==> config.mk <==
export PLATFORM = asap7
export DESIGN_NAME = fifo_uart_tx
export DESIGN_NICKNAME = d
export VERILOG_FILES = /design/src/rtl/fifo_uart_tx.sv
export SDC_FILE = /design/constraint.sdc
export NUM_CORES = 1
export LEC_CHECK = 0
export BUFFER_PORTS_ARGS = -buffer_cell BUFx3_ASAP7_75t_R
export CORE_MARGIN = 1
export CORE_UTILIZATION = 60
export CORNER = TC
export CTS_BUF_LIST = BUFx8_ASAP7_75t_R
export DETAILED_ROUTE_END_ITERATION = 16
export PLACE_DENSITY = 0.83
export SLEW_MARGIN = 20
export SYNTH_ARGS = -nofsm -noshare
export SYNTH_HDL_FRONTEND = slang
export SYNTH_SLANG_ARGS = --single-unit
export TNS_END_PERCENT = 100
==> constraint.sdc <==
# times in ps, capacitances in fF
create_clock -name clk -period 350 [get_ports clk]
set_clock_uncertainty 15 [all_clocks]
set_input_delay 35 -clock clk [delete_from_list [all_inputs] [get_ports clk]]
set_output_delay 35 -clock clk [all_outputs]
set_load 0.5 [all_outputs]
==> src/rtl/fifo_uart_tx.sv <==
// UART 8N1 transmitter that drains a synchronous FIFO and keeps the last byte sent.
// Define UART_PARITY_EN to add an even-parity bit after the data bits.
module fifo_uart_tx #(
    parameter int CLKS_PER_BIT = 868
) (
    input  logic       clk,
    input  logic       reset,
    input  logic       fifo_empty,
    input  logic [7:0] fifo_data,
    output logic       fifo_rd,
    output logic       tx,
    output logic       busy,
    output logic       tx_done,
    output logic [7:0] last_byte
);

    localparam int CW = $clog2(CLKS_PER_BIT);
    localparam logic [CW-1:0] CNT_LAST     = CW'(CLKS_PER_BIT - 1);
    localparam logic [CW-1:0] CNT_PRE_LAST = CW'(CLKS_PER_BIT - 2);

`ifdef UART_PARITY_EN
    typedef enum logic [2:0] {IDLE, POP, LOAD, START, DATA, PARITY, STOP} state_t;
`else
    typedef enum logic [2:0] {IDLE, POP, LOAD, START, DATA, STOP} state_t;
`endif

    state_t          state;
    logic [CW-1:0]   cnt;
    logic [2:0]      idx;
    logic [7:0]      shift;

    always_ff @(posedge clk or posedge reset) begin
        if (reset) begin
            state     <= IDLE;
            cnt       <= '0;
            idx       <= '0;
            shift     <= '0;
            fifo_rd   <= 1'b0;
            tx        <= 1'b1;
            busy      <= 1'b0;
            tx_done   <= 1'b0;
            last_byte <= 8'h00;
        end else begin
            fifo_rd <= 1'b0;
            tx_done <= 1'b0;
            case (state)
                IDLE: begin
                    tx   <= 1'b1;
                    busy <= 1'b0;
                    cnt  <= '0;
                    if (!fifo_empty) begin
                        state   <= POP;
                        fifo_rd <= 1'b1;
                        busy    <= 1'b1;
                    end
                end
                POP: begin
                    state <= LOAD;
                    cnt   <= '0;
                end
                // The FIFO presents the popped byte one cycle after the read pulse.
                LOAD: begin
                    shift     <= fifo_data;
                    last_byte <= fifo_data;
                    tx        <= 1'b0;
                    cnt       <= '0;
                    state     <= START;
                end
                START: begin
                    if (cnt == CNT_LAST) begin
                        state <= DATA;
                        cnt   <= '0;
                        idx   <= '0;
                        tx    <= shift[0];
                        shift <= {1'b0, shift[7:1]};
                    end else begin
                        cnt <= cnt + CW'(1);
                    end
                end
                DATA: begin
                    if (cnt == CNT_LAST) begin
                        cnt <= '0;
                        if (idx == 3'd7) begin
`ifdef UART_PARITY_EN
                            state <= PARITY;
                            tx    <= ^last_byte;
`else
                            state <= STOP;
                            tx    <= 1'b1;
`endif
                        end else begin
                            idx   <= idx + 3'd1;
                            tx    <= shift[0];
                            shift <= {1'b0, shift[7:1]};
                        end
                    end else begin
                        cnt <= cnt + CW'(1);
                    end
                end
`ifdef UART_PARITY_EN
                PARITY: begin
                    if (cnt == CNT_LAST) begin
                        state <= STOP;
                        tx    <= 1'b1;
                        cnt   <= '0;
                    end else begin
                        cnt <= cnt + CW'(1);
                    end
                end
`endif
                // tx_done is registered, so it is raised one count early to land in the last cycle.
                STOP: begin
                    if (cnt == CNT_LAST) begin
                        state <= IDLE;
                        busy  <= 1'b0;
                        cnt   <= '0;
                    end else begin
                        cnt <= cnt + CW'(1);
                        if (cnt == CNT_PRE_LAST) begin
                            tx_done <= 1'b1;
                        end
                    end
                end
                default: begin
                    state <= IDLE;
                    tx    <= 1'b1;
                    busy  <= 1'b0;
                    cnt   <= '0;
                end
            endcase
        end
    end

endmodule

==> impl_results.md, run 1 <==
- Outcome: completed
- Crit path kind: reg2reg
- Num CTS Buffers: 5
- Seq cells post-synth: 36
- Top-area cell type share of the netlist area: 47.4%
- Endpoints failing setup: 0
- Setup WS pre-CTS: 42.4 ps
- Post-CTS resize count: 0
- Maximum VDD drop: 1600 uV
- Top post-synthesis cells by area: DFFASRHQNx1, AO21x1, AND3x1
- Worst EP arrival: 324 ps
- Worst reg-to-reg path cell count: 5
- Leak Pwr: 0.0272 uW
- Worst hold path class: in2async
- GRT Overall Usage: 8.49%
- Final WS setup: 41.0 ps
- # IOs: 23
- Core box area: 46.3 um2
- Share of cells above drive strength 1: 26.7%
- Routed Antenna Nets: 0
- Max Cap Viol: 0
- Fmax: 3.24 GHz
- Crit path max fanout: 10
- Clk pin slew, worst setup/hold paths: 15 ps
- Post-synthesis cell area: 28.8 um2
- Die Wd: 8.92 um
- Util after Layout: 76.3%
- Detailed Route WL: 504 um
- Min cycle time layout: 309 ps
- Vias in the first global route: 1921
- R2R Setup Slk: 41 ps
- FFs w/ async S/R, synth: 100%
- Vias per cell: 6.48
- Residual DRC: 0
- Reg2reg start: state[1]$_DFFE_PP0P_
- Syn-to-layout area delta: 22.8%
- Syn avg cell area: 0.140 um2
- First-pass GRT wire length: 856 um
- Cell area power density: 6100 nW/um2
- Slowest CP cell: DFFASRHQNx1
- Setup crit start kind: flop
- Worst-path cell chain: NAND2x2, OR2x2, AO32x1, NAND2x2, AO32x1
- Crit. End Element: flop
- Yosys warning total: 1
- # diodes: 0
- Rows: 25
- Setup crit end: shift[7]$_DFFE_PP0P_
- DRT Pass-1 Iters: 4
- Clk Latency, worst-skew pair: 48 ps
- Cell taking the most area after synthesis: DFFASRHQNx1
- RePlAce Congestion: 0.517
- RSZ-0062 raised after global routing: no
- PortBufs: 22
- CTS tree: done
- Dpl hpwl: 370 um
- CP required: 365 ps
- Crit path largest cell delay: 94 ps
- Sink Count: 36
- Clock tree buffer depth: 2
- Root buffer cell: BUFx8
- Slew Limit Fails: 0
- Sequential share of the synthesized area: 47.4%
- Die Ht: 8.92 um
- GR Overflow Total: 0
- Starting Density: 62.1%
- Worst slew pin tran: 150 ps
- H-tree levels: 2
- Largest net degree at the start of global routing: 20
- Post-DR wirelength/cell: 1.54 um
- Setup TNS Final: 0 ps
- Die ar.: 79.6 um2
- Starting DRC count in detailed routing: 66
- Post-Syn Instances: 206
- Ys flop type: DFFASRHQNx1
- Final Hold Vio Count: 0
- Fin crit share: 88.3%
- Vias: 2119
- R2R Path End: shift[7]$_DFFE_PP0P_
- Nets: 287
- Most frequent cells in the layout: DFFASRHQNx1, TIEHIx1, INVx1
- Fill cells: 238
- Distinct cells, synth: 31
- Worst slew margin: 53.0%
- Setup crit start: state[1]$_DFFE_PP0P_
## worst min path at each step
stage	from	endpoint	slack [ps]
6_report	reset	shift[3]$_DFFE_PP0P_	5
5_1_grt	reset	shift[4]$_DFFE_PP0P_	10
4_1_cts	reset	cnt[9]$_DFF_PP0_	6
3_5_place_dp	fifo_data[3]	last_byte[3]$_DFFE_PP0P_	47
3_3_place_gp	fifo_data[0]	last_byte[0]$_DFFE_PP0P_	47
2_1_floorplan	fifo_data[6]	shift[6]$_DFFE_PP0P_	28
## flip-flops by register name (all words and copies together) (netlist names)
register and flops:
busy 1, fifo_rd 1, tx_done 1, shift 8, last_byte 8, idx 3, tx 1, state 3
cnt 10
## kinds of logic after synthesis
logic type	count (synthesis)	synth area share, %
DFF	36	47.4
xor gates and xnor gates	4	2.28
buffers and inverters	42	7.86
AOI/OAI and AO/OA	55	20.2
and+or+nand+nor	68	22.1
other	1	0.152
## critical path: cells and delay by family, from the launching register on
| family | cells | cell delay, ps |
|---|---|---|
| DFF | 1 | 94 |
| AOI/OAI and AO/OA | 2 | 89 |
| and+or+nand+nor | 3 | 93 |
## Yosys cell counts (5+ instances only)
master and number:
AND2x2 8, AND3x1 16, AND4x1 5, AO21x1 22, AO32x1 5, BUFx2 5, DFFASRHQNx1 36, INVx1 32
NAND2x1 15, NOR2x1 7, OA21x2 9, OAI21x1 9, OR3x1 6
## report_power, final
group / total, uW / switching, uW / leakage, uW / internal, uW
combinational: 20.9 / 10.6 / 0.0195 / 10.3
clock: 103 / 43.0 / 0.00153 / 59.5
sequential: 91.8 / 1.78 / 0.00622 / 90.0
total: 215 / 55.4 / 0.0272 / 160
## metrics by stage
| step | hold slack [ps] | instances | power [uW] | instance area (um2) |
|---|---|---|---|---|
| global placement | 47.1 | 310 | 113 | 33.5 |
| CTS | 5.91 | 327 | 215 | 35.3 |
| global route | 10.0 | 327 | 221 | 35.3 |
| detailed placement | 47.1 | 310 | 113 | 33.5 |
| floorplan | 27.7 | 241 | 106 | 30.3 |
| finish | 4.92 | 327 | 215 | 35.3 |
## area by class of cell
type,count,area [um2],share of cell area (%)
clock buffer,6,1.05,2.97
inverter,32,1.40,3.96
timing repair buffer,38,3.25,9.21
clock inverter,2,0.117,0.330
tap,50,1.46,4.13
multi-input combinational,127,12.8,36.3
tie,36,1.57,4.46
sequential,36,13.6,38.6
## routing by layer
layer  share of wire [%]  global-route usage, %  wire [um]  vias to the layer above
M1                     -                      -          -                      794
M2                    35                   18.4        174                     1160
M3                    52                   17.5        263                      146
M4                    10                   2.57         51                       19
M5                   2.8                   2.91         14                        0
M6                     0                      0          0                        0
M7                     0                      0          0                        -
## what timing repair did
item / in CTS / in global routing
hold buffers: 9 / 0
endpoints found under the hold margin: 12 / 0
setup buffers: 0 / 0
(Power assumes the default switching activity.)
==> inputs of run 2 (changes only) <==
Settings changed: BUFFER_PORTS_ARGS -buffer_cell BUFx3_ASAP7_75t_R to unset, DONT_BUFFER_PORTS set to 1, PLACE_DENSITY 0.83 to 0.78.
==> run 2 against run 1 <==
Via count is 5.9% lower. Die area stayed put. Worst hold slack better by 3.1 ps. Largest cell class unchanged. Clock power hardly changed. Power is 2.1% lower. Setup slack worse by 19 ps. Sequential share of layout area is 1.2 points higher. First-iteration DRC count is 32% lower. Critical path depth is 1 higher. Maximum frequency is 5.8% lower. Critical endpoint unchanged. Critical path type unchanged. Wire length is 0.99% lower. Combinational power is 13% lower.
==> impl_results.md, run 2 (synthesis results as in run 1) <==
- Outcome: completed (unchanged)
- Die Wd: 8.92 um (unchanged)
- Starting DRC count in detailed routing: 45 (was 66)
- PortBufs: 0 (was 22)
- Max Cap Viol: 0 (unchanged)
- First-pass GRT wire length: 831 um (was 856 um)
- H-tree levels: 2 (unchanged)
- Setup crit start kind: flop (unchanged)
- Largest Register: cnt (unchanged)
- GRT Overall Usage: 8.32% (was 8.49%)
- CTS tree: done (unchanged)
- Share of cells above drive strength 1: 24.3% (was 26.7%)
- Worst hold path class: in2reg (was in2async)
- Fmax: 3.05 GHz (was 3.24 GHz)
- Sink Count: 36 (unchanged)
- Cell area power density: 6150 nW/um2 (was 6100 nW/um2)
- Worst reg-to-reg path cell count: 6 (was 5)
- Residual DRC: 0 (unchanged)
- Rows: 25 (unchanged)
- Starting Density: 62.1% (unchanged)
- Crit path max-delay family: flip-flops (unchanged)
- Crit path max fanout: 10 (unchanged)
- Largest net degree at the start of global routing: 37 (was 20)
- Num CTS Buffers: 5 (unchanged)
- Post-DR wirelength/cell: 1.57 um (was 1.54 um)
- Crit path kind: reg2reg (unchanged)
- Buffers & Inverters on Critical Path: 1 (was 0)
- # IOs: 23 (unchanged)
- R2R Path End: shift[7]$_DFFE_PP0P_ (unchanged)
- Worst slew pin tran: 104 ps (was 150 ps)
- GR Overflow Total: 0 (unchanged)
- Worst slew margin: 67.5% (was 53.0%)
- RePlAce Congestion: 0.498 (was 0.517)
- Most frequent cells in the layout: DFFASRHQNx1, TIEHIx1, INVx1 (unchanged)
- Final Hold Vio Count: 0 (unchanged)
- Setup TNS Final: 0 ps (unchanged)
- Syn-to-layout area delta: 19.2% (was 22.8%)
- CP required: 366 ps (was 365 ps)
- # diodes: 0 (unchanged)
- Reg2reg start: state[1]$_DFFE_PP0P_ (unchanged)
- Post-CTS resize count: 0 (unchanged)
- Setup crit start: state[1]$_DFFE_PP0P_ (unchanged)
- Placed cells: 288 (was 310)
- R2R Setup Slk: 22 ps (was 41 ps)
- Die ar.: 79.6 um2 (unchanged)
- DRT Pass-1 Iters: 4 (unchanged)
- RSZ-0062 raised after global routing: no (unchanged)
- Max reg flops: 10 (unchanged)
- Min cycle time layout: 328 ps (was 309 ps)
- Leak Pwr: 0.0253 uW (was 0.0272 uW)
- Slew Limit Fails: 0 (unchanged)
- Slowest CP cell: DFFASRHQNx1 (unchanged)
- Core box area: 46.3 um2 (unchanged)
- Worst-path cell chain: NAND2x2, OR2x2, AO32x1, NAND2x2, AO32x1, BUFx2 (was NAND2x2, OR2x2, AO32x1, NAND2x2, AO32x1)
- Setup WS pre-CTS: 42.1 ps (was 42.4 ps)
- Routed Antenna Nets: 0 (unchanged)
- Postcts setup bufs: 0 (unchanged)
- Root buffer cell: BUFx8 (unchanged)
- Die Ht: 8.92 um (unchanged)
- Crit. End Element: flop (unchanged)
- Setup crit end: shift[7]$_DFFE_PP0P_ (unchanged)
- Vias in the first global route: 1829 (was 1921)
- Critical path depth: 6 (was 5)
- Detailed Route WL: 499 um (was 504 um)
- Vias per cell: 6.27 (was 6.48)
- Crit path largest cell delay: 93 ps (was 94 ps)
- Largest registers: cnt x10, last_byte x8, shift x8 (unchanged)
- Clk Latency, worst-skew pair: 48 ps (about the same)
- Dpl hpwl: 359 um (was 370 um)
- Clk pin slew, worst setup/hold paths: 15 ps (about the same)
- Final WS setup: 22.1 ps (was 41.0 ps)
- Fin crit share: 93.7% (was 88.3%)
- Clock tree buffer depth: 2 (unchanged)
- Maximum VDD drop: 2140 uV (was 1600 uV)
- Worst EP arrival: 344 ps (was 324 ps)
- Nets: 278 (was 287)
- Endpoints failing setup: 0 (unchanged)
- Cell Count, Final, Fillers Out: 318 (was 327)
- Vias: 1995 (was 2119)
run 2: how the worst min path moves through the flow:
| stage | from | end | slack [ps] | depth (start not counted) |
|---|---|---|---|---|
| global route | fifo_data[5] | shift[5]$_DFFE_PP0P_ | 8 | 3 |
| finish | fifo_data[5] | shift[5]$_DFFE_PP0P_ | 8 | 3 |
| detailed placement | fifo_data[6] | shift[6]$_DFFE_PP0P_ | 29 | 2 |
| floorplan | fifo_data[6] | shift[6]$_DFFE_PP0P_ | 28 | 2 |
| global placement | fifo_data[6] | shift[6]$_DFFE_PP0P_ | 29 | 2 |
| CTS | fifo_data[5] | shift[5]$_DFFE_PP0P_ | 8 | 3 |
run 2: worst reg2reg max path, delay by kind of cell (launching register included):
kind                   cells  stage delay, ps
AO/OA/AOI/OAI              2              90
flip-flops                 1              93
AND/OR/NAND/NOR            3              94
buffers and inverters      1              19
run 2: final cells by class:
type / count / area, um2
Tie cell: 36 / 1.57
Multi-Input combinational cell: 127 / 12.8
Timing Repair Buffer: 29 / 2.22
Tap cell: 50 / 1.46
Clock buffer: 6 / 1.05
Sequential cell: 36 / 13.6
Clock inverter: 2 / 0.117
Inverter: 32 / 1.40
Fill cell: 245 / 12.0
run 2: power by group:
group,switching [uW],leakage (uW),internal (uW)
Sequential,1.75,0.00622,90.1
Clock,41.2,0.00153,59.5
Combinational,9.94,0.0176,8.24
Total,52.9,0.0253,158
run 2: per-stage QoR:
step / utilization, % / hold slack, ps / instance area (um2) / total power, uW
after floorplan: - / 27.7 / 30.3 / 106
after global placement: 68.1 / 28.7 / 31.5 / 107
after detailed placement: 68.1 / 29.2 / 31.5 / 107
after CTS: 74.0 / 7.83 / 34.3 / 212
after global routing: 74.0 / 8.39 / 34.3 / 217
final: 74.0 / 8.05 / 34.3 / 211
run 2: timing repair:
action                     CTS  global route
setup endpoints to repair    0             0
hold endpoints to repair    47             0
hold buffers                22             0
run 2: metal layers:
layer	vias up	track usage (%)	routed length, um
M1	776	-	-
M2	1064	18.5	173
M3	134	16.4	250
M4	21	2.89	56
M5	0	3.02	19
M6	0	0	0
M7	-	0	0
==> inputs of run 3 (changes only) <==
Settings changed: CORE_MARGIN 1 to 1.5.
==> run 3 against run 2 <==
Sequential share of layout area rose by 0.41 points. Clock-buffer cell count fell by 1. Design area fell by 1.0%. Critical path depth fell by 1. Die area rose by 24%. Non-clock buffer count fell by 2. Final cell count fell by 0.94%. First-iteration DRC count fell by 2.2%. Critical path type unchanged. Critical endpoint is now last_byte[1]$_DFFE_PP0P_.
==> impl_results.md, run 3 (synthesis results as in run 1) <==
- Leak Pwr: 0.0248 uW (was 0.0253 uW)
- Dpl hpwl: 369 um (was 359 um)
- Crit. End Element: flop (unchanged)
- Fill cells: 255 (was 245)
- Setup crit start kind: flop (unchanged)
- Post-DR wirelength/cell: 1.64 um (was 1.57 um)
- GRT Overall Usage: 6.83% (was 8.32%)
- Maximum VDD drop: 1650 uV (was 2140 uV)
- Worst EP arrival: 336 ps (was 344 ps)
- Share of cells above drive strength 1: 23.0% (was 24.3%)
- Clock tree buffer depth: 2 (unchanged)
- # diodes: 0 (unchanged)
- Slew Limit Fails: 0 (unchanged)
- Largest registers: cnt x10, last_byte x8, shift x8 (unchanged)
- CTS tree: done (unchanged)
- Clk pin slew, worst setup/hold paths: 14 ps (was 15 ps)
- Sw frac: 25.4% (was 25.1%)
- Routed Antenna Nets: 0 (unchanged)
- Sink Count: 36 (unchanged)
- Cell area power density: 5850 nW/um2 (was 6150 nW/um2)
- Max Cap Viol: 0 (unchanged)
- First-pass GRT wire length: 879 um (was 831 um)
- Post-CTS resize count: 0 (unchanged)
- Reg2reg start: state[0]$_DFFE_PP0P_ (was state[1]$_DFFE_PP0P_)
- CP required: 365 ps (was 366 ps)
- Starting Density: 61.7% (was 62.1%)
- Clock share of power: 44.5% (was 47.8%)
- Final Hold Vio Count: 0 (unchanged)
- Crit path max fanout: 17 (was 10)
- Endpoints failing setup: 0 (unchanged)
- GR Overflow Total: 0 (unchanged)
- Clk Latency, worst-skew pair: 47 ps (was 48 ps)
- Nets: 276 (was 278)
- Postcts setup bufs: 0 (unchanged)
- Rows: 25 (unchanged)
- Multi-input logic area: 12.8 um2 (unchanged)
- CTS Hold Bufs: 21 (was 22)
- Crit path kind: reg2reg (unchanged)
- Worst slew margin: 55.1% (was 67.5%)
- # IOs: 23 (unchanged)
- Die Ht: 9.92 um (was 8.92 um)
- Detailed Route WL: 516 um (was 499 um)
- Die Wd: 9.92 um (was 8.92 um)
- Vias in the first global route: 1871 (was 1829)
- Fmax: 3.11 GHz (was 3.05 GHz)
- Outcome: completed (unchanged)
- Setup crit start: state[0]$_DFFE_PP0P_ (was state[1]$_DFFE_PP0P_)
- Root buffer cell: BUFx8 (unchanged)
- Max reg flops: 10 (unchanged)
- Setup TNS Final: 0 ps (unchanged)
- Vias per cell: 6.38 (was 6.27)
- Residual DRC: 0 (unchanged)
- RSZ-0062 raised after global routing: no (unchanged)
- Largest net degree at the start of global routing: 37 (unchanged)
- Min cycle time layout: 321 ps (was 328 ps)
- Register Area: 13.6 um2 (unchanged)
- Worst hold path class: in2async (was in2reg)
- Worst slew pin tran: 144 ps (was 104 ps)
- Syn-to-layout area delta: 17.9% (was 19.2%)
- DRT Pass-1 Iters: 4 (unchanged)
- H-tree levels: 2 (unchanged)
- PortBufs: 0 (unchanged)
- Overall power: 199 uW (was 211 uW)
- P_int: 148 uW (was 158 uW)
- Core box area: 46.7 um2 (was 46.3 um2)
- Fin crit share: 91.8% (was 93.7%)
- Combinational Power Share: 9.1% (was 8.6%)
- NetSw: 50.5 uW (was 52.9 uW)
- Die ar.: 98.5 um2 (was 79.6 um2)
- Largest Register: cnt (unchanged)
- Sequential power share: 46.3% (was 43.6%)
- Num CTS Buffers: 5 (unchanged)
- Vias: 2009 (was 1995)
- Most frequent cells in the layout: DFFASRHQNx1, TIEHIx1, INVx1 (unchanged)
- RePlAce Congestion: 0.499 (was 0.498)
- Worst reg-to-reg path cell count: 5 (was 6)
- Starting DRC count in detailed routing: 44 (was 45)
## run 3: path summary, 6_finish.rpt
check                                            to  slack [ps]
max in group asynchronous            tx$_DFFE_PP1P_         248
hold / removal             last_byte[1]$_DFFE_PP0P_           7
min in group clk               shift[5]$_DFFE_PP0P_          10
setup / recovery           last_byte[1]$_DFFE_PP0P_          29
setup reg to reg           last_byte[1]$_DFFE_PP0P_          29
hold reg to reg                shift[7]$_DFFE_PP0P_          54
## run 3: layout make-up
class	count	area share (%)
sequential	36	40.2
clock inverter	2	0.301
tap	50	4.30
inverter	32	4.13
clock buffer	5	2.58
tie	36	4.64
timing repair buffer	27	6.06
multi-input combinational	127	37.8
## run 3: worst max-delay path, cell delays in order (launching register included)
cell and delay [ps]:
DFFASRHQNx1 88, INVx1 38, OR3x1 86, NAND2x1 29, OA21x2 26, BUFx2 18
## run 3: per-layer routing
layer  vias to the layer above  track usage, %  routed length (um)  part of all wire [%]
M4                          17            2.10                  42                   8.1
M3                         107            13.0                 257                    50
M7                           -               0                   0                     0
M1                         771               -                   -                     -
M2                        1114            15.9                 198                    38
M5                           0            2.43                  17                   3.3
M6                           0               0                   0                     0
## run 3: per-stage QoR
| step | setup WS [ps] | instance area [um2] | hold WS (ps) | utilization [%] | instances |
|---|---|---|---|---|---|
| floorplan | 69.4 | 30.3 | 27.7 | - | 241 |
| global placement | 38.2 | 31.4 | 29.9 | 67.3 | 287 |
| detailed placement | 34.1 | 31.4 | 29.9 | 67.3 | 287 |
| CTS | 30.7 | 33.9 | 9.43 | 72.7 | 315 |
| global route | 16.8 | 33.9 | 9.16 | 72.7 | 315 |
| finish | 28.6 | 33.9 | 7.08 | 72.7 | 315 |
## run 3: power groups by stage
| stage | Combinational, uW | Sequential, uW | Clock (uW) |
|---|---|---|---|
| final | 18.2 | 92.0 | 88.5 |
| after CTS | 17.9 | 91.9 | 89.9 |
| after detailed placement | 13.7 | 93.7 | 0 |
| after global placement | 13.7 | 93.7 | 0 |
| after floorplan | 12.4 | 93.6 | 0 |
| after global routing | 19.4 | 92.0 | 94.2 |
